[config.mk]
export PLATFORM = asap7
export DESIGN_NAME = sample_reader
export DESIGN_NICKNAME = d
export VERILOG_FILES = /design/src/rtl/sample_reader.sv
export SDC_FILE = /design/constraint.sdc
export NUM_CORES = 1
export LEC_CHECK = 0
export ABC_CLOCK_PERIOD_IN_PS = 290
export BUFFER_PORTS_ARGS = -buffer_cell BUFx4_ASAP7_75t_R
export CAP_MARGIN = 40
export CORE_ASPECT_RATIO = 0.8
export CORE_UTILIZATION = 55
export CORNER = BC
export DETAILED_ROUTE_END_ITERATION = 6
export HOLD_SLACK_MARGIN = 6.0
export MAX_ROUTING_LAYER = M5
export PLACE_DENSITY_LB_ADDON = 0.05
export SLEW_MARGIN = 0
export SYNTH_ARGS = -nofsm -noshare
export SYNTH_HDL_FRONTEND = slang
export SYNTH_SLANG_ARGS = --single-unit
[constraint.sdc]
# times in ps, capacitances in fF
create_clock -name clk -period 290 [get_ports clk]
set_input_delay 14.5 -clock clk [delete_from_list [all_inputs] [get_ports clk]]
set_output_delay 14.5 -clock clk [all_outputs]
set_load 2 [all_outputs]
[src/rtl/sample_reader.sv]
// Snapshot a packed bank of N samples on start, then stream them out one per
// valid/ready handshake while accumulating their sum; done pulses at pass end.
module sample_reader #(
    parameter int DATA_WIDTH = 12,
    parameter int N          = 14,
    parameter int IDX_W      = 4
) (
    input  logic                        clk,
    input  logic                        rst,
    input  logic                        start,
    input  logic [N*DATA_WIDTH-1:0]     in_smpls,
    output logic [DATA_WIDTH-1:0]       out_smpl,
    output logic [IDX_W-1:0]            out_idx,
    output logic                        out_valid,
    input  logic                        out_ready,
    output logic                        busy,
    output logic                        done,
    output logic [DATA_WIDTH+IDX_W-1:0] sum
);

    localparam int SW = DATA_WIDTH + IDX_W;

    typedef enum logic [1:0] {
        IDLE = 2'd0,
        SEND = 2'd1,
        DONE = 2'd2
    } state_t;

    state_t                r_state;
    state_t                w_state_nxt;
    logic [DATA_WIDTH-1:0] r_bank [N];
    logic [SW-1:0]         r_acc;
    logic [IDX_W-1:0]      r_idx;
    logic [DATA_WIDTH-1:0] r_smpl;
    logic                  r_valid;
    logic                  r_busy;
    logic                  r_done;
    logic [SW-1:0]         r_sum;

    logic                  w_load;
    logic                  w_last;
    logic [IDX_W-1:0]      w_idx_inc;
    logic [SW-1:0]         w_acc_nxt;
    logic [IDX_W-1:0]      w_idx_nxt;
    logic [DATA_WIDTH-1:0] w_smpl_nxt;
    logic                  w_valid_nxt;
    logic                  w_busy_nxt;
    logic                  w_done_nxt;
    logic [SW-1:0]         w_sum_nxt;

    assign w_last    = (r_idx == IDX_W'(N - 1));
    assign w_idx_inc = r_idx + IDX_W'(1);

    // FSM state register
    always_ff @(posedge clk or negedge rst) begin
        if (!rst) begin
            r_state <= IDLE;
        end else begin
            r_state <= w_state_nxt;
        end
    end

    // Next-state and next-output decode
    always_comb begin
        w_state_nxt = r_state;
        w_load      = 1'b0;
        w_acc_nxt   = r_acc;
        w_idx_nxt   = r_idx;
        w_smpl_nxt  = r_smpl;
        w_valid_nxt = r_valid;
        w_busy_nxt  = r_busy;
        w_done_nxt  = 1'b0;
        w_sum_nxt   = r_sum;
        case (r_state)
            IDLE: begin
                if (start) begin
                    w_state_nxt = SEND;
                    w_load      = 1'b1;
                    w_acc_nxt   = {SW{1'b0}};
                    w_idx_nxt   = {IDX_W{1'b0}};
                    w_smpl_nxt  = in_smpls[DATA_WIDTH-1:0];
                    w_valid_nxt = 1'b1;
                    w_busy_nxt  = 1'b1;
                end else begin
                    w_valid_nxt = 1'b0;
                    w_busy_nxt  = 1'b0;
                end
            end
            SEND: begin
                if (out_ready) begin
                    // The sample leaving on this edge is counted in the same edge
                    w_acc_nxt = r_acc + {{IDX_W{1'b0}}, r_smpl};
                    if (w_last) begin
                        w_state_nxt = DONE;
                        w_valid_nxt = 1'b0;
                        w_done_nxt  = 1'b1;
                        w_sum_nxt   = w_acc_nxt;
                    end else begin
                        w_idx_nxt  = w_idx_inc;
                        w_smpl_nxt = r_bank[w_idx_inc];
                    end
                end else begin
                    w_state_nxt = SEND;
                end
            end
            DONE: begin
                w_state_nxt = IDLE;
                w_idx_nxt   = {IDX_W{1'b0}};
                w_busy_nxt  = 1'b0;
            end
            default: begin
                w_state_nxt = IDLE;
                w_idx_nxt   = {IDX_W{1'b0}};
                w_valid_nxt = 1'b0;
                w_busy_nxt  = 1'b0;
            end
        endcase
    end

    // Registered datapath and status outputs
    always_ff @(posedge clk or negedge rst) begin
        if (!rst) begin
            r_acc   <= {SW{1'b0}};
            r_idx   <= {IDX_W{1'b0}};
            r_smpl  <= {DATA_WIDTH{1'b0}};
            r_valid <= 1'b0;
            r_busy  <= 1'b0;
            r_done  <= 1'b0;
            r_sum   <= {SW{1'b0}};
        end else begin
            r_acc   <= w_acc_nxt;
            r_idx   <= w_idx_nxt;
            r_smpl  <= w_smpl_nxt;
            r_valid <= w_valid_nxt;
            r_busy  <= w_busy_nxt;
            r_done  <= w_done_nxt;
            r_sum   <= w_sum_nxt;
        end
    end

    // Snapshot bank, captured only when a pass is accepted
    always_ff @(posedge clk or negedge rst) begin
        if (!rst) begin
            for (int i = 0; i < N; i++) begin
                r_bank[i] <= {DATA_WIDTH{1'b0}};
            end
        end else if (w_load) begin
            for (int i = 0; i < N; i++) begin
                r_bank[i] <= in_smpls[i*DATA_WIDTH +: DATA_WIDTH];
            end
        end else begin
            for (int i = 0; i < N; i++) begin
                r_bank[i] <= r_bank[i];
            end
        end
    end

    assign out_smpl  = r_smpl;
    assign out_idx   = r_idx;
    assign out_valid = r_valid;
    assign busy      = r_busy;
    assign done      = r_done;
    assign sum       = r_sum;

endmodule

[asap7_excerpts/config.mk]
# Excerpt of asap7/config.mk
# A value set with ?= is a default, which the design's own settings replace.
export DONT_USE_CELLS          = *x1p*_ASAP7* *xp*_ASAP7*
export DONT_USE_CELLS          += SDF* ICG*
export PLACE_DENSITY ?= 0.60
export MIN_ROUTING_LAYER       ?= M2
export MIN_CLK_ROUTING_LAYER   ?= M4
export MAX_ROUTING_LAYER       ?= M7
[asap7_excerpts/tech.lef]
# Excerpt of asap7/lef/asap7_tech_1x_201209.lef
LAYER M2
  TYPE ROUTING ;
  DIRECTION HORIZONTAL ;
  WIDTH 0.018 ;
  PITCH 0.045 0.036 ;
END M2
LAYER M3
  TYPE ROUTING ;
  DIRECTION VERTICAL ;
  PITCH 0.036 ;
  WIDTH 0.018 ;
END M3
LAYER M4
  TYPE ROUTING ;
  DIRECTION HORIZONTAL ;
  PITCH 0.048 ;
  WIDTH 0.024 ;
END M4
LAYER M5
  TYPE ROUTING ;
  DIRECTION VERTICAL ;
  PITCH 0.048 ;
  WIDTH 0.024 ;
END M5
LAYER M6
  TYPE ROUTING ;
  DIRECTION HORIZONTAL ;
  PITCH 0.064 ;
  WIDTH 0.032 ;
END M6
LAYER M7
  TYPE ROUTING ;
  DIRECTION VERTICAL ;
  PITCH 0.064 ;
  WIDTH 0.032 ;
  TYPE ROUTING ;
  DIRECTION VERTICAL ;
END M7
# Excerpt of asap7/lef/asap7sc7p5t_28_R_1x_220121a.lef
SITE asap7sc7p5t
  CLASS CORE ;
  SIZE 0.054 BY 0.270 ;
END asap7sc7p5t
[asap7_excerpts/setRC.tcl]
# Excerpt of asap7/setRC.tcl
# kohm/um and fF/um, for estimates until the routed wires are extracted.
set_layer_rc -layer M2 -resistance 4.62311E-02 -capacitance 1.84542E-01
set_layer_rc -layer M3 -resistance 3.63251E-02 -capacitance 1.53955E-01
set_layer_rc -layer M4 -resistance 2.03083E-02 -capacitance 1.89434E-01
set_layer_rc -layer M5 -resistance 1.93005E-02 -capacitance 1.71593E-01
set_layer_rc -layer M6 -resistance 1.18619E-02 -capacitance 1.76146E-01
set_layer_rc -layer M7 -resistance 1.25311E-02 -capacitance 1.47030E-01
set_wire_rc -signal -resistance 3.23151E-02 -capacitance 1.73323E-01
set_wire_rc -clock -resistance 5.13971E-02 -capacitance 1.44549E-01
[asap7_excerpts/cells.lib]
/* An excerpt, not the whole library; the values are those that the flow read. It holds, for a
   selection of cell families, the type with the most total area after synthesis (run 1). Some cells
   of the worst setup path after layout (run 1) are included. Some of that path's arcs have their
   delay table, with only the index points near the path's slews and loads. Where several tables fit
   an arc's edges, the slowest sets its delay; tables that set no delay on this path are left out.
   The other tables are samples, cut to their first index points. Units and nominal conditions, the
   same in each file, are given once. Other cells, attributes and tables are omitted. */
/* asap7/lib/NLDM/asap7sc7p5t_AO_RVT_FF_nldm_211120.lib.gz */
library (asap7sc7p5t_AO_RVT_FF_nldm_211120) {
  delay_model : table_lookup;
  capacitive_load_unit (1,ff);
  leakage_power_unit : "1pW";
  time_unit : "1ps";
  voltage_unit : "1V";
  nom_temperature : 0;
  nom_voltage : 0.77;
  operating_conditions (PVT_0P77V_0C) {
    process : 1;
    temperature : 0;
    voltage : 0.77;
  }
  lu_table_template (delay_template_7x7_x1) {
    variable_1 : input_net_transition;
    variable_2 : total_output_net_capacitance;
  }
  power_lut_template (power_template_7x7_x1) {
    variable_1 : input_transition_time;
    variable_2 : total_output_net_capacitance;
  }
  cell (AO21x1_ASAP7_75t_R) {
    area : 0.08748;
    leakage_power () {
      value : 82.0151;
    }
    pin (Y) {
      direction : output;
      function : "(A1 * A2) + (B)";
      timing () {
        related_pin : "B";
        timing_sense : positive_unate;
        timing_type : combinational;
        when : "(!A1 * A2)";
        cell_rise (delay_template_7x7_x1) {
          index_1 ("10, 20, 40, 80");
          index_2 ("0.72, 1.44");
          values ( \
            "11.8318, 13.9384", \
            "13.9533, 16.1035", \
            "16.7949, 18.9545", \
            "20.3276, 22.5761" \
          );
        }
      }
      internal_power () {
        related_pin : "B";
        when : "(!A1 * !A2)";
        rise_power (power_template_7x7_x1) {
          index_1 ("5, 10, 20");
          index_2 ("0.72, 1.44");
          values ( \
            "0.124563, 0.130423", \
            "0.118582, 0.123404", \
            "0.11508, 0.119451" \
          );
        }
      }
    }
    pin (A1) {
      direction : input;
      capacitance : 0.620008;
    }
    pin (A2) {
      direction : input;
      capacitance : 0.634173;
    }
    pin (B) {
      direction : input;
      capacitance : 0.634463;
    }
  }
}
/* asap7/lib/NLDM/asap7sc7p5t_INVBUF_RVT_FF_nldm_220122.lib.gz */
library (asap7sc7p5t_INVBUF_RVT_FF_nldm_211120) {
  lu_table_template (delay_template_7x7_x1) {
    variable_1 : input_net_transition;
    variable_2 : total_output_net_capacitance;
  }
  cell (BUFx24_ASAP7_75t_R) {
    area : 0.4374;
    pin (Y) {
      direction : output;
      function : "A";
      timing () {
        related_pin : "A";
        timing_sense : positive_unate;
        timing_type : combinational;
        cell_fall (delay_template_7x7_x1) {
          index_1 ("10, 20, 40, 80");
          index_2 ("23.04, 46.08, 92.16, 184.32");
          values ( \
            "22.265, 26.3266, 33.5742, 47.1441", \
            "25.5717, 29.6399, 36.8843, 50.4493", \
            "31.5993, 35.6936, 42.9291, 56.5393", \
            "40.2516, 44.5017, 51.9413, 65.6215" \
          );
        }
      }
    }
    pin (A) {
      direction : input;
      capacitance : 2.60735;
    }
  }
  cell (BUFx2_ASAP7_75t_R) {
    area : 0.0729;
    pin (Y) {
      direction : output;
      function : "A";
      timing () {
        related_pin : "A";
        timing_sense : positive_unate;
        timing_type : combinational;
        cell_rise (delay_template_7x7_x1) {
          index_1 ("5, 10, 20");
          index_2 ("1.44, 2.88, 5.76");
          values ( \
            "12.833, 15.1458, 19.2469", \
            "14.375, 16.6819, 20.7855", \
            "17.1077, 19.4002, 23.4934" \
          );
        }
      }
    }
    pin (A) {
      direction : input;
      capacitance : 0.577042;
    }
  }
}
/* asap7/lib/NLDM/asap7sc7p5t_SIMPLE_RVT_FF_nldm_211120.lib.gz */
library (asap7sc7p5t_SIMPLE_RVT_FF_nldm_250407) {
  lu_table_template (delay_template_7x7) {
    variable_1 : input_net_transition;
    variable_2 : total_output_net_capacitance;
  }
  cell (AND3x4_ASAP7_75t_R) {
    area : 0.20412;
    pin (Y) {
      direction : output;
      function : "(A * B * C)";
      timing () {
        related_pin : "B";
        timing_sense : positive_unate;
        timing_type : combinational;
        cell_fall (delay_template_7x7) {
          index_1 ("10, 20, 40, 80");
          index_2 ("11.52, 23.04, 46.08");
          values ( \
            "26.9339, 34.1943, 47.9053", \
            "30.3186, 37.589, 51.3077", \
            "36.4965, 43.7916, 57.5152", \
            "45.7147, 53.1642, 66.9632" \
          );
        }
      }
    }
    pin (A) {
      direction : input;
      capacitance : 1.08526;
    }
    pin (B) {
      direction : input;
      capacitance : 1.04071;
    }
    pin (C) {
      direction : input;
      capacitance : 1.07619;
    }
  }
  cell (NOR2x1_ASAP7_75t_R) {
    area : 0.08748;
    cell_leakage_power : 45.8729;
    leakage_power () {
      value : 45.8729;
    }
    pin (Y) {
      direction : output;
      function : "(!A * !B)";
      timing () {
        related_pin : "B";
        timing_sense : negative_unate;
        timing_type : combinational;
        cell_rise (delay_template_7x7) {
          index_1 ("160, 320");
          index_2 ("0.72, 1.44");
          values ( \
            "18.7822, 24.9336", \
            "24.3169, 32.3296" \
          );
        }
      }
    }
    pin (A) {
      direction : input;
      capacitance : 1.08944;
    }
    pin (B) {
      direction : input;
      capacitance : 1.10419;
    }
  }
}
/* asap7/lib/NLDM/asap7sc7p5t_SEQ_RVT_FF_nldm_220123.lib */
library (asap7sc7p5t_SEQ_RVT_FF_nldm_220123) {
  lu_table_template (delay_template_7x7) {
    variable_1 : input_net_transition;
    variable_2 : total_output_net_capacitance;
  }
  power_lut_template (passive_power_template_7x1) {
    variable_1 : input_transition_time;
  }
  cell (DFFASRHQNx1_ASAP7_75t_R) {
    area : 0.37908;
    leakage_power () {
      value : 190.671;
    }
    pin (QN) {
      direction : output;
      function : "IQN";
      timing () {
        related_pin : "CLK";
        timing_sense : non_unate;
        timing_type : rising_edge;
        cell_fall (delay_template_7x7) {
          index_1 ("5, 10, 20");
          index_2 ("1.44, 2.88, 5.76");
          values ( \
            "40.4407, 46.7566, 56.3899", \
            "41.9779, 48.2945, 57.9249", \
            "44.7739, 51.0991, 60.73" \
          );
        }
      }
    }
    pin (CLK) {
      direction : input;
      capacitance : 0.503152;
      internal_power () {
        when : "(!D * !RESETN * !SETN * !QN)";
        rise_power (passive_power_template_7x1) {
          index_1 ("5, 10");
          values ( \
            "0.3345, 0.32966" \
          );
        }
      }
    }
    pin (D) {
      direction : input;
      capacitance : 0.623429;
    }
    pin (RESETN) {
      direction : input;
      capacitance : 0.802909;
    }
    pin (SETN) {
      direction : input;
      capacitance : 1.16446;
    }
    ff (IQN,IQNN) {
      clear : "!SETN";
      clocked_on : "CLK";
      next_state : "!D";
      preset : "!RESETN";
    }
  }
}
---- After elaboration in Yosys (flattened, before gate mapping) ----
Cells that the tools add are included.
word-level totals
  logic and storage cells ................. 70
  input bits .............................. 172
  register bits after elaboration ......... 221
  output and inout bits ................... 35
cells by class
  reduce and logical (&&, ||, !) cells .... 8
  order comparisons ....................... 1
  bitwise operators ....................... 2
  multiplexer cells ....................... 27
  eq/ne operators ......................... 8
  add/subtract/negate cells ............... 2
operators with widths
  cell                   count
  $mux W12               5
  $bmux W12 S4           1
  $mux W16               2
  $pmux W16 S2           1
  $pmux W12 S2           1
  $add A16 B12 Y16       1
  $mux W4                3
  $reduce_and A3 Y1      4
  $ne A2 B2 Y1 const B   4
  $pmux W4 S2            1
  $mux W1                7
  $mux W2                3
  $ge A5 B5 Y1 const B   1
  $not A4 Y5             1
  $add A4 B1 Y4 const B  1
  $eq A4 B4 Y1 const B   1
  $pmux W2 S2            1
  $reduce_and A4 Y1      1
  $ne A3 B3 Y1 const B   1
  $pmux W1 S3            1
  $eq A2 B1 Y1 const B   1
  $eq A2 B2 Y1 const B   1
  $logic_not A2 Y1       1
  $pmux W1 S2            1
  other kinds (3)        3

---- Longest topological paths before layout ----
Gate-level depths: netlist (run 1).
  depth after elaboration ................. 8
  depth in mapped cells ................... 9
  depth with buffers taken out ............ 9

---- Least setup slack after synthesis (run 1) ----
No wires, ideal clock.
  path kind ............................... register to register
  start ................................... register r_smpl[0] (netlist: out_smpl[0])
  end ..................................... register r_sum[12] (netlist: sum[12])
  cell stages (with the launch flop) ...... 10
  slack ................................... 36.5 ps
  required time ........................... 275.3 ps
  buffers on the path ..................... 0
  arrival time ............................ 238.8 ps
  path through ............................ DFFASRHQNx1 NOR2x1 FAx1 MAJx2 MAJx2 OA21x2 OR3x1 AND2x2 XNOR2x2 OA21x2
between the ends
  cells in the longest elaborated chain, start to end .. 1
ends and longest elaborated chain
  element                   line  source
  start: declaration        34    logic [DATA_WIDTH-1:0] r_smpl;
  start signal: assignment  125   r_smpl <= {DATA_WIDTH{1'b0}};
  start signal: assignment  133   r_smpl <= w_smpl_nxt;
  $add A16 B12 Y16          92    w_acc_nxt = r_acc + {{IDX_W{1'b0}}, r_smpl};
  end signal: assignment    129   r_sum <= {SW{1'b0}};
  end signal: assignment    137   r_sum <= w_sum_nxt;
  end: declaration          38    logic [SW-1:0] r_sum;
Every way passes these cells.
A chain may end at the register's enable or synchronous reset.

---- Worst setup path in the final report (run 1) ----
  start ................................... register r_state[0]
  end ..................................... register r_bank[56] (netlist name)
between the ends
  cells in the longest elaborated chain, start to end .. 2
ends and longest elaborated chain
  element                         line  source
  start: declaration              29    state_t r_state;
  start signal: assignment        59    r_state <= w_state_nxt;
  $logic_not A2 Y1                74    case (r_state)
  $mux W1                         74
  end signal: indexed assignment  145   r_bank[i] <= {DATA_WIDTH{1'b0}};
  end signal: indexed assignment  149   r_bank[i] <= in_smpls[i*DATA_WIDTH +: DATA_WIDTH];
  end signal: indexed assignment  153   r_bank[i] <= r_bank[i];
  end: declaration                31    logic [DATA_WIDTH-1:0] r_bank [N];
Every way passes these cells.

---- Use of the excerpt's cells after synthesis (run 1) ----
cells by type
  cell type                      count  area (sq um)
  DFFASRHQNx1                    221    83.777
  AO21x1                         233    20.383
  NOR2x1                         188    16.446
  BUFx2                          67     4.884
  types not in the excerpt (37)  490    47.647
  all cells                      1199   173.138

---- Slew, load and delay along the final worst setup path (run 1) ----
Extracted parasitics: loads include the wires, and delays are computed at the effective capacitance, not at the whole load.
start of the path
  path kind ............................... register to register
  clock arrival at the launching flip-flop .. 75.1 ps
arc by arc
  cell type    arc        edges         wire delay to the input (ps)  input transition (ps)  fanout  output load (fF)  cell delay (ps)
  DFFASRHQNx1  CLK to QN  rise to fall  0.0                           12.4                   6       4.99              55.9
  AND3x4       B to Y     fall to fall  0.3                           38.8                   16      17.66             38.2
  BUFx24       A to Y     fall to fall  3.3                           31.4                   24      27.49             27.1
  BUFx24       A to Y     fall to fall  7.4                           29.2                   139     141.15            32.8
  NOR2x1       B to Y     fall to rise  65.3                          208.2                  1       0.91              22.2
  AO21x1       B to Y     rise to rise  0.1                           33.8                   1       1.28              17.5
  BUFx2        A to Y     rise to rise  0.2                           14.3                   1       0.91              14.7
end of the path
  arrival time ............................ 360.0 ps
  required time ........................... 349.1 ps
  slack ................................... -11.0 ps

==> metrics.md, run 1 <==
| Metric | Value |
|---|---|
| Outcome | `finished with violations` |
| Violated checks | `hold timing, setup timing` |
| Sequential fraction of the synthesis area | `48.4%` |
| Share of layout cells above drive strength 1 | `approximately half` |
| Die H | `~18 um` |
| Worst path arrival time | `around 360 ps` |
| Clock root cell | `BUFx4` |
| Initial Utilization | `around 56%` |
| Startpoint Class | `flop` |
| CTS HTree Levels | `1` |
| Share of total power in the clock network | `between 10% and 20%` |
| Setup_tns | `-104 ps` |
| GRT overflow | `0` |
| Register bit total from synthesis | `~220` |
| Syn Std Cell Area | `around 170 um^2` |
| Vias in the first global route | `13,200` |
| CTS max path bufs | `3` |
| M3 WL post-DR | `between 2000 and 3000 um` |
| Synth Warn # | `1` |
| Main synth FF type | `DFFASRHQNx1` |
| # diodes | `0` |
| Total of max-cap violations | `0` |
| Critical path type | `reg -> reg` |
| Placed cell area | `204 um^2` |
| Worst-margin pin slew | `219 ps` |
| Residual DRC count | `0` |
| Core Region | `310 um^2` |
| Clock transition at path regs | `roughly 13 ps` |
| Die ar. | `between 300 and 400 um^2` |
| Power Total | `between 0.006 and 0.007 W` |
| Row count | `58` |
| Worst setup EP type | `flop` |
| WHS | `-6.01 ps` |
| Antenna Nets Post-Route | `0` |
| Post-CTS Setup Bufs | `0` |
| Max-slew violations | `0` |
| Number of buffers created by CTS | `26` |
| Clock Latency Late Sink | `~75 ps` |
| Reg power frac | `between 30% and 40%` |
| Pre-CTS WS | `about 29 ps` |
| Worst Setup Slack, final | `-11.0 ps` |
| Routability cong. | `0.655` |
| Sw Ratio | `37.4%` |
| Die boundary width | `approximately 22 um` |
| Int Pwr | `about 0.0039 W` |
| Clock Skew | `6.28 ps` |
| Synth cell types | `41` |
| Comb pwr share | `54.1%` |
| Overall Global Routing Usage | `18.0%` |
| WL M4 | `886 um` |
| Initial DRC Count | `566` |
| Routed WL per cell | `2.30 um` |
| Tmin final | `about 300 ps` |
| Peak supply drop | `8.16 mV` |
| Tcrit/Tclk final | `104%` |
| Fmax | `3.32 GHz` |
| First-pass GRT wire length | `6970 um` |
| 1st-pass router iterations | `4` |
| Net Switching | `about 0.0024 W` |
| Final Util | `between 80% and 90%` |
| Setup violators final | `15` |
| Syn_area_per_cell | `0.144 um^2` |
| Final WL | `5720 um` |
| Number of port buffers | `a little over 200` |
| Largest net degree at the start of global routing | `163` |
| HP Class | `in -> reg` |
| Post-Layout Inst Area | `~270 um^2` |
| Boundary pin count | `slightly above 200` |
| Layout overhead on the synthesized area | `53.8%` |
| Synth async-reset ratio | `100%` |
| M2 Routed Length | `around 1700 um` |
| Detailed placement HPWL | `about 3000 um` |
| Total number of vias | `17,200` |
| Clk sinks | `221` |
| Vias/cell | `roughly 6.9` |
| Worst relative slew slack | `approximately a third` |
| Pwr per Cell Area | `roughly 24,000 nW/um^2` |
| Fin. Hold Viols | `40` |
| Synth Instances | `around 1,200` |
| Layout Nets | `2,536` |
| CP required | `roughly 350 ps` |
| P_leak | `roughly 140 nW` |
| CTS tree | `built` |
| Worst-path fanout max | `between 100 and 150` |
==> critical path, cell delays in order, from the launching register on <==
cell,delay (ps)
DFFASRHQNx1,56
AND3x4,38
BUFx24,27
BUFx24,33
NOR2x1,22
AO21x1,18
BUFx2,15
==> Yosys cell counts, types with 14 or more instances <==
cell type	number	area [um^2]
NOR2x1	188	16.4
OAI21x1	41	4.78
OR3x1	20	1.75
INVx1	100	4.37
OAI22x1	15	2.19
DFFASRHQNx1	221	83.8
BUFx2	67	4.88
OR2x2	22	1.92
NAND2x1	64	5.60
AND2x2	28	2.45
AO21x1	233	20.4
AO221x1	16	2.33
OA211x2	34	3.97
OA21x2	43	4.39
AND3x1	14	1.22
XNOR2x2	16	2.57
==> power by group through the flow <==
| stage | registers [W] | clock network (W) | logic, W |
|---|---|---|---|
| after floorplan | 0.00189 | 0 | 0.00239 |
| after global placement | 0.00196 | 0 | 0.00276 |
| after detailed placement | 0.00196 | 0 | 0.00279 |
| after CTS | 0.00195 | 0.000898 | 0.00307 |
| after global routing | 0.00199 | 0.000940 | 0.00350 |
| final | 0.00197 | 0.000912 | 0.00340 |
==> per-stage QoR <==
| stage | cells | hold slack (ps) |
|---|---|---|
| detailed placement | 1686 | 34.9 |
| floorplan | 1419 | -2.40 |
| CTS | 2073 | -42.2 |
| global route | 2490 | -8.61 |
| finish | 2490 | -6.01 |
| global placement | 1686 | 34.8 |
==> layer usage <==
layer	part of all wire, %	track usage [%]	up-vias
M7	0	-	-
M6	0	-	0
M5	4.1	2.95	0
M4	16	3.87	244
M3	50	27.0	1772
M2	30	34.0	9028
M1	-	-	6121
==> state kept, by name (all words and copies together) (netlist names) <==
| signal | flops |
|---|---|
| out_smpl | 12 |
| r_acc | 16 |
| r_bank | 168 |
| busy | 1 |
| out_valid | 1 |
| sum | 16 |
| r_state | 2 |
| out_idx | 4 |
| done | 1 |
==> cell families (layout without fill, tap and decap cells) <==
| family | Yosys count | after routing | synth area share (%) |
|---|---|---|---|
| buffers and inverters | 182 | 1137 | 6.15 |
| XOR/XNOR | 28 | 28 | 2.62 |
| AND/OR/NAND/NOR | 347 | 347 | 17.8 |
| adder cells (fa/ha/maj) | 11 | 11 | 0.876 |
| other | 1 | 221 | 0.0253 |
| flip-flops | 221 | 221 | 48.4 |
| AO/OA/AOI/OAI | 409 | 409 | 24.2 |
==> area by class of cell <==
cell class / instances / area, um^2
tap: 116 / 3.38
multi-input combinational: 795 / 78.8
clock buffer: 38 / 5.72
fill: 1115 / 43.2
timing repair buffer: 995 / 80.4
clock inverter: 1 / 0.102
inverter: 103 / 4.56
tie: 221 / 9.67
sequential: 221 / 83.8
==> what timing repair did <==
item / 4_1_cts / 5_1_grt
resized for setup: 0 / 0
hold endpoints to repair: 259 / 294
hold buffers: 348 / 416
==> layout by cell type (no fill, tap or decap), types with 34 or more instances in the layout <==
cell | synthesis | routed
OA21x2 | 43 | 43
BUFx4 | 0 | 209
AO21x1 | 233 | 233
TIEHIx1 | 1 | 221
BUFx2 | 67 | 770
NOR2x1 | 188 | 188
OA211x2 | 34 | 34
DFFASRHQNx1 | 221 | 221
NAND2x1 | 64 | 64
OAI21x1 | 41 | 41
INVx1 | 100 | 100
==> final timing paths <==
| path | from | endpoint | slack (ps) | cells past startpoint |
|---|---|---|---|---|
| setup / recovery | r_state[0]$_DFFE_PN0P_ | r_bank[56]$_DFFE_PN0P_ | -11 | 6 |
| hold / removal | in_smpls[31] | r_bank[139]$_DFFE_PN0P_ | -6 | 5 |
| setup reg to reg | r_state[0]$_DFFE_PN0P_ | r_bank[56]$_DFFE_PN0P_ | -11 | 6 |
| hold reg to reg | sum[2]$_DFFE_PN0P_ | sum[2]$_DFFE_PN0P_ | 42 | 1 |
| max in group asynchronous | rst | sum[4]$_DFFE_PN0P_ | 203 | 7 |
| min in group asynchronous | rst | r_bank[94]$_DFFE_PN0P_ | 18 | 6 |
Note: power is estimated with default switching activity, not from simulation.
==> run 2: changes to the inputs <==
Settings changed: ABC_CLOCK_PERIOD_IN_PS 290 to 250, CORE_UTILIZATION 55 to 52, GPL_TIMING_DRIVEN set to 0.
Clock period 290 ps to 250 ps, I/O delays scaled along.
==> run 2 against run 1 <==
  * The flow still finishes with violations (hold timing, setup timing)
  * Sequential cell count stayed put
  * Final cell count up 5.4%
  * Register-to-register slack improved by 9 ps
  * Non-clock buffer count grew 125
  * Final area rose by 3.8%
  * Worst setup slack better by 8.9 ps
  * Clock skew rose by 1.2 ps
  * Worst hold slack worse by 1.1 ps
  * Total power up 22%
  * Global-route usage up 0.92 points
  * Largest cell class is now non-clock buffers
==> metrics.md, run 2 (synthesis results as in run 1) <==
| Metric | Value |
|---|---|
| Outcome | `finished with violations` |
| Violated checks | `hold timing, setup timing` |
| Core Region | `330 um^2` |
| P_leak | `around 150 nW` |
| CTS max path bufs | `3` |
| CTS HTree Levels | `1` |
| Row count | `60` |
| Hold Startpoint | `in_smpls[59]` |
| Final WL | `about 6100 um` |
| Commonest non-fill, non-tap cell in the layout | `BUFx2` |
| Peak supply drop | `about 13 mV` |
| Vias in the first global route | `around 14,000` |
| Slowest cell on crit path | `DFFASRHQNx1` |
| Critical-path cell list | `INVx1, FAx1, MAJx2, MAJx2, OA21x2, OR3x1, AND2x2, XNOR2x2, OA21x2` |
| Vias/cell | `between 6 and 7` |
| Post-Layout Inst Area | `276 um^2` |
| Detailed placement HPWL | `around 3500 um` |
| Register bank with the most flops | `r_bank` |
| CP max stage delay | `between 40 and 50 ps` |
| Die ar. | `410 um^2` |
| Placed cell area | `208 um^2` |
| Clk sinks | `roughly 220` |
| Number of port buffers | `around 200` |
| Fin. Hold Viols | `26` |
| Initial DRC Count | `495` |
| Reg2Reg Launch Point | `out_smpl[1]$_DFFE_PN0P_` |
| Startpoint Class | `flop` |
| Boundary pin count | `between 200 and 250` |
| Die boundary width | `22.4 um` |
| Total of max-cap violations | `0` |
| Die H | `between 15 and 20 um` |
| Layout Nets | `roughly 2,700` |
| First-pass GRT wire length | `between 7000 and 8000 um` |
| Total number of vias | `between 15,000 and 20,000` |
| Share of layout cells above drive strength 1 | `53.9%` |
| Initial Utilization | `roughly 52%` |
| Pwr per Cell Area | `about 28,000 nW/um^2` |
| # diodes | `0` |
| Routability cong. | `about 0.67` |
| Max FFs per register | `between 150 and 200` |
| Residual DRC count | `0` |
| Worst Setup Slack, final | `-2.03 ps` |
| Antenna Nets Post-Route | `0` |
| Worst-margin pin slew | `160 ps` |
| Layout overhead on the synthesized area | `59.6%` |
| Clock root cell | `BUFx4` |
| GRT overflow | `0` |
| Routed WL per cell | `about 2.3 um` |
| Max-slew violations | `0` |
| CP required | `between 300 and 400 ps` |
| CTS tree | `built` |
| Setup violators final | `1` |
| HP Class | `in -> reg` |
| Worst setup EP type | `flop` |
| Most frequent cells in the layout | `BUFx2, AO21x1, DFFASRHQNx1, TIEHIx1, BUFx4` |
| Crit path from | `out_smpl[1]$_DFFE_PN0P_` |
| RSZ-0062 raised after global routing | `true` |
| Overall Global Routing Usage | `approximately a fifth` |
| 1st-pass router iterations | `4` |
| Clock Latency Late Sink | `between 70 and 80 ps` |
| Tmin final | `approximately 250 ps` |
| Worst path arrival time | `between 300 and 400 ps` |
| Clock Skew | `between 7 and 8 ps` |
| Clock transition at path regs | `~14 ps` |
| Number of buffers created by CTS | `26` |
| Final Util | `about 84%` |
| Largest net degree at the start of global routing | `71` |
| Power Total | `0.00764 W` |
| Tcrit/Tclk final | `101%` |
| Worst-path fanout max | `4` |
| WHS | `-7.12 ps` |
| Fmax | `3.97 GHz` |
| Worst relative slew slack | `about half` |
| Critical path type | `reg -> reg` |
run 2: changes by cell type in the layout (fill, tap and decap cells not counted), sizes merged:
cell / change
BUF: +130
run 2: worst paths after layout:
check	depth (start not counted)	slack, ps	to
min in group asynchronous	6	14	sum[13]$_DFFE_PN0P_
hold / removal	5	-7	r_bank[119]$_DFFE_PN0P_
setup / recovery	9	-2	sum[12]$_DFFE_PN0P_
hold reg to reg	1	39	sum[2]$_DFFE_PN0P_
max in group asynchronous	8	105	r_bank[63]$_DFFE_PN0P_
setup reg to reg	9	-2	sum[12]$_DFFE_PN0P_
run 2: report_power, final:
group | switching (W) | internal [W] | leakage (nW)
combinational | 0.00190 | 0.00232 | 114
clock | 0.000501 | 0.000689 | 5.88
sequential | 0.000434 | 0.00181 | 25.2
total | 0.00283 | 0.00481 | 145
run 2: worst max-delay path: cells and delay by family, from the launching register on:
family / cells / cell delay (ps)
fa+ha+maj: 3 / 66
xor+xnor: 1 / 21
buf+inv: 1 / 17
compound gates: 2 / 36
flops: 1 / 49
simple gates: 2 / 43
run 2: area by class of cell:
| type | instances | area, um^2 |
|---|---|---|
| Sequential cell | 221 | 83.8 |
| Timing Repair Buffer | 1041 | 83.1 |
| Multi-Input combinational cell | 795 | 78.7 |
| Fill cell | 1322 | 53.4 |
| Tie cell | 221 | 9.67 |
| Clock buffer | 43 | 6.77 |
| Buffer | 79 | 6.21 |
| Inverter | 103 | 4.56 |
| Tap cell | 120 | 3.50 |
| Clock inverter | 1 | 0.102 |
run 2: layer usage:
metal / vias up / wire, um / GRT usage, %
M3: 1876 / 3130 / 28.7
M7: - / 0 / -
M2: 9457 / 1850 / 35.5
M6: 0 / 0 / -
M5: 0 / 212 / 2.68
M1: 6376 / - / -
M4: 242 / 920 / 4.36
run 2: metrics by stage:
stage                     setup TNS, ps  worst slack [ps]  cells
final                             -2.03             -2.03   2624
after floorplan                   -1.29             -1.29   1419
after global routing              -14.6             -6.50   2624
after detailed placement          -58.9             -16.9   1748
after CTS                         -19.9             -7.31   2169
after global placement            -39.8             -14.1   1745
run 2: repair_timing:
item,in CTS,in global routing
pin swaps,8,10
setup buffers,15,16
gates resized for setup,4,5
hold buffers,362,439
hold endpoints to repair,358,188
endpoints found under the setup margin,20,15
==> run 3: changes to the inputs <==
Settings changed: SKIP_CTS_REPAIR_TIMING set to 1.
==> run 3 against run 2 <==
  * The flow still finishes with violations (hold timing, setup timing)
  * Register-to-register slack got worse by 17 ps
  * First-iteration DRC count fell by 32%
  * Clock-buffer cell count is the same
  * Largest power group unchanged
  * Clock power about the same
  * Critical endpoint unchanged
  * Wire length down 19%
  * Global-route usage is 1.8 points lower
  * Highest routed layer unchanged
  * Combinational power down 8.3%
  * Final area down 12%
  * Sequential power hardly changed
==> metrics.md, run 3 (synthesis results as in run 1) <==
| Metric | Value |
|---|---|
| Outcome | `finished with violations` |
| Violated checks | `hold timing, setup timing` |
| Worst path arrival time | `about 330 ps` |
| GRT overflow | `0` |
| 1st-pass router iterations | `5` |
| Total of max-cap violations | `0` |
| RSZ-0062 raised after global routing | `true` |
| Total number of vias | `15,100` |
| Layout overhead on the synthesized area | `41.0%` |
| Residual DRC count | `0` |
| Post-Layout Inst Area | `244 um^2` |
| M2 Routed Length | `1740 um` |
| Clock root cell | `BUFx4` |
| Peak supply drop | `about 13 mV` |
| Worst relative slew slack | `a little over 50%` |
| Vias in the first global route | `roughly 12,000` |
| Slowest cell on crit path | `DFFASRHQNx1` |
| Routed WL per cell | `between 2 and 2.5 um` |
| Worst-path fanout max | `6` |
| Antenna Nets Post-Route | `0` |
| Core Region | `roughly 330 um^2` |
| Max FFs per register | `168` |
| Tcrit/Tclk final | `108%` |
| Most frequent cells in the layout | `BUFx2, AO21x1, DFFASRHQNx1, TIEHIx1, BUFx4` |
| Share of total power in the clock network | `roughly 16%` |
| Clock Skew | `roughly 6.7 ps` |
| Vias/cell | `around 7` |
| Reg power frac | `slightly above 30%` |
| Layout Nets | `approximately 2,200` |
| Routability cong. | `0.672` |
| Placed cell area | `208 um^2` |
| Initial DRC Count | `337` |
| Pwr per Cell Area | `about 30,000 nW/um^2` |
| Reg2Reg Launch Point | `out_smpl[0]$_DFFE_PN0P_` |
| Hold Path Depth | `2` |
| Critical path type | `reg -> reg` |
| M3 WL post-DR | `between 2000 and 2500 um` |
| Fin. Hold Viols | `about 180` |
| # diodes | `0` |
| Clock transition at path regs | `13 ps` |
| Worst path top cell family by delay | `adder cells` |
| HP Class | `in -> reg` |
| Boundary pin count | `approximately 210` |
| Number of buffers created by CTS | `26` |
| Comb pwr share | `53.2%` |
| CTS max path bufs | `3` |
| Overall Global Routing Usage | `~17%` |
| Int Pwr | `approximately 0.0046 W` |
| Initial Utilization | `between 50% and 60%` |
| Hold Startpoint | `in_smpls[121]` |
| WL M4 | `~720 um` |
| Number of port buffers | `206` |
| Share of layout cells above drive strength 1 | `43.9%` |
| Worst setup EP type | `flop` |
| Worst r2r dst | `sum[12]$_DFFE_PN0P_` |
| Net Switching | `around 0.0027 W` |
| Fmax | `about 3.7 GHz` |
| Setup slack, reg-to-reg | `-19 ps` |
| Die H | `roughly 18 um` |
| Die ar. | `about 410 um^2` |
| CP required | `around 300 ps` |
| Tmin final | `269 ps` |
| Hold Path Sink | `r_bank[37]$_DFFE_PN0P_` |
| CTS HTree Levels | `1` |
| Worst-case reg-to-reg path depth | `9` |
| CTS tree | `built` |
| WP buf/inv | `0` |
| Setup_tns | `-78.3 ps` |
| Largest net degree at the start of global routing | `between 70 and 80` |
| Worst Setup Slack, final | `-19.3 ps` |
| Max-slew violations | `0` |
| Startpoint Class | `flop` |
| Critical-path cell list | `NOR2x1, FAx1, MAJx2, MAJx2, OA21x2, OR3x1, AND2x2, XNOR2x2, OA21x2` |
| Clk sinks | `approximately 220` |
| CP max stage delay | `roughly 57 ps` |
| Final WL | `4960 um` |
| Setup violators final | `7` |
| Clock Latency Late Sink | `approximately 76 ps` |
| Die boundary width | `approximately 22 um` |
| Sw Ratio | `a little over a third` |
| WHS | `-43.9 ps` |
| First-pass GRT wire length | `6800 um` |
| P_leak | `126 nW` |
| Row count | `60` |
| Commonest non-fill, non-tap cell in the layout | `BUFx2` |
| Detailed placement HPWL | `~3500 um` |
| Register bank with the most flops | `r_bank` |
| Worst-margin pin slew | `between 150 and 200 ps` |
==> run 3: changes by cell type in the layout (fill, tap and decap cells not counted) <==
cell	delta
AND2x4	+1
BUFx2	-437
BUFx6f	+1
BUFx3	-8
AND2x2	-1
==> run 3: through the flow <==
step                instances  total power (W)  utilization, %  hold WS (ps)  setup WS, ps
finish                   2180          0.00726            74.0         -43.9         -19.3
global route             2180          0.00746            74.0         -48.4         -25.6
CTS                      1792          0.00677            65.2         -59.9         -24.6
detailed placement       1748          0.00561            63.1          17.6         -16.9
global placement         1745          0.00559            62.9          32.8         -14.1
floorplan                1419          0.00496               -         -4.40         -1.29
==> run 3: cell type report <==
class / instances / area (um^2)
Fill cell: 1709 / 85.8
Tie cell: 221 / 9.67
Timing Repair Buffer: 597 / 50.7
Inverter: 103 / 4.56
Multi-Input combinational cell: 795 / 78.8
Clock inverter: 1 / 0.102
Sequential cell: 221 / 83.8
Buffer: 79 / 6.23
Tap cell: 120 / 3.50
Clock buffer: 43 / 6.77
==> run 3: power by group through the flow <==
stage | combinational, W | sequential [W] | clock [W]
3_3_place_gp | 0.00333 | 0.00226 | 0
5_1_grt | 0.00399 | 0.00225 | 0.00122
6_report | 0.00386 | 0.00223 | 0.00117
2_1_floorplan | 0.00277 | 0.00219 | 0
4_1_cts | 0.00337 | 0.00223 | 0.00117
3_5_place_dp | 0.00336 | 0.00225 | 0
==> run 3: routing by layer <==
layer	GRT usage [%]	part of all wire [%]
M7	-	0
M6	-	0
M5	3.11	3.3
M4	4.33	14
M3	23.9	47
M2	33.9	35
==> run 3: worst reg2reg max path, stage by stage, from the launching register on <==
cell,delay (ps)
DFFASRHQNx1,57
NOR2x1,22
FAx1,23
MAJx2,25
MAJx2,22
OA21x2,24
OR3x1,26
AND2x2,19
XNOR2x2,21
OA21x2,15
==> run 3: worst max-delay path by stage <==
stage	from	endpoint	slack, ps	cells after the start
final	out_smpl[0]$_DFFE_PN0P_	sum[12]$_DFFE_PN0P_	-19	9
after global routing	out_smpl[0]$_DFFE_PN0P_	sum[12]$_DFFE_PN0P_	-26	9
after CTS	out_smpl[0]$_DFFE_PN0P_	sum[12]$_DFFE_PN0P_	-25	9
after detailed placement	out_smpl[0]$_DFFE_PN0P_	sum[12]$_DFFE_PN0P_	-17	9
after global placement	out_smpl[0]$_DFFE_PN0P_	sum[12]$_DFFE_PN0P_	-14	9
after floorplan	out_smpl[0]$_DFFE_PN0P_	sum[12]$_DFFE_PN0P_	-1	9
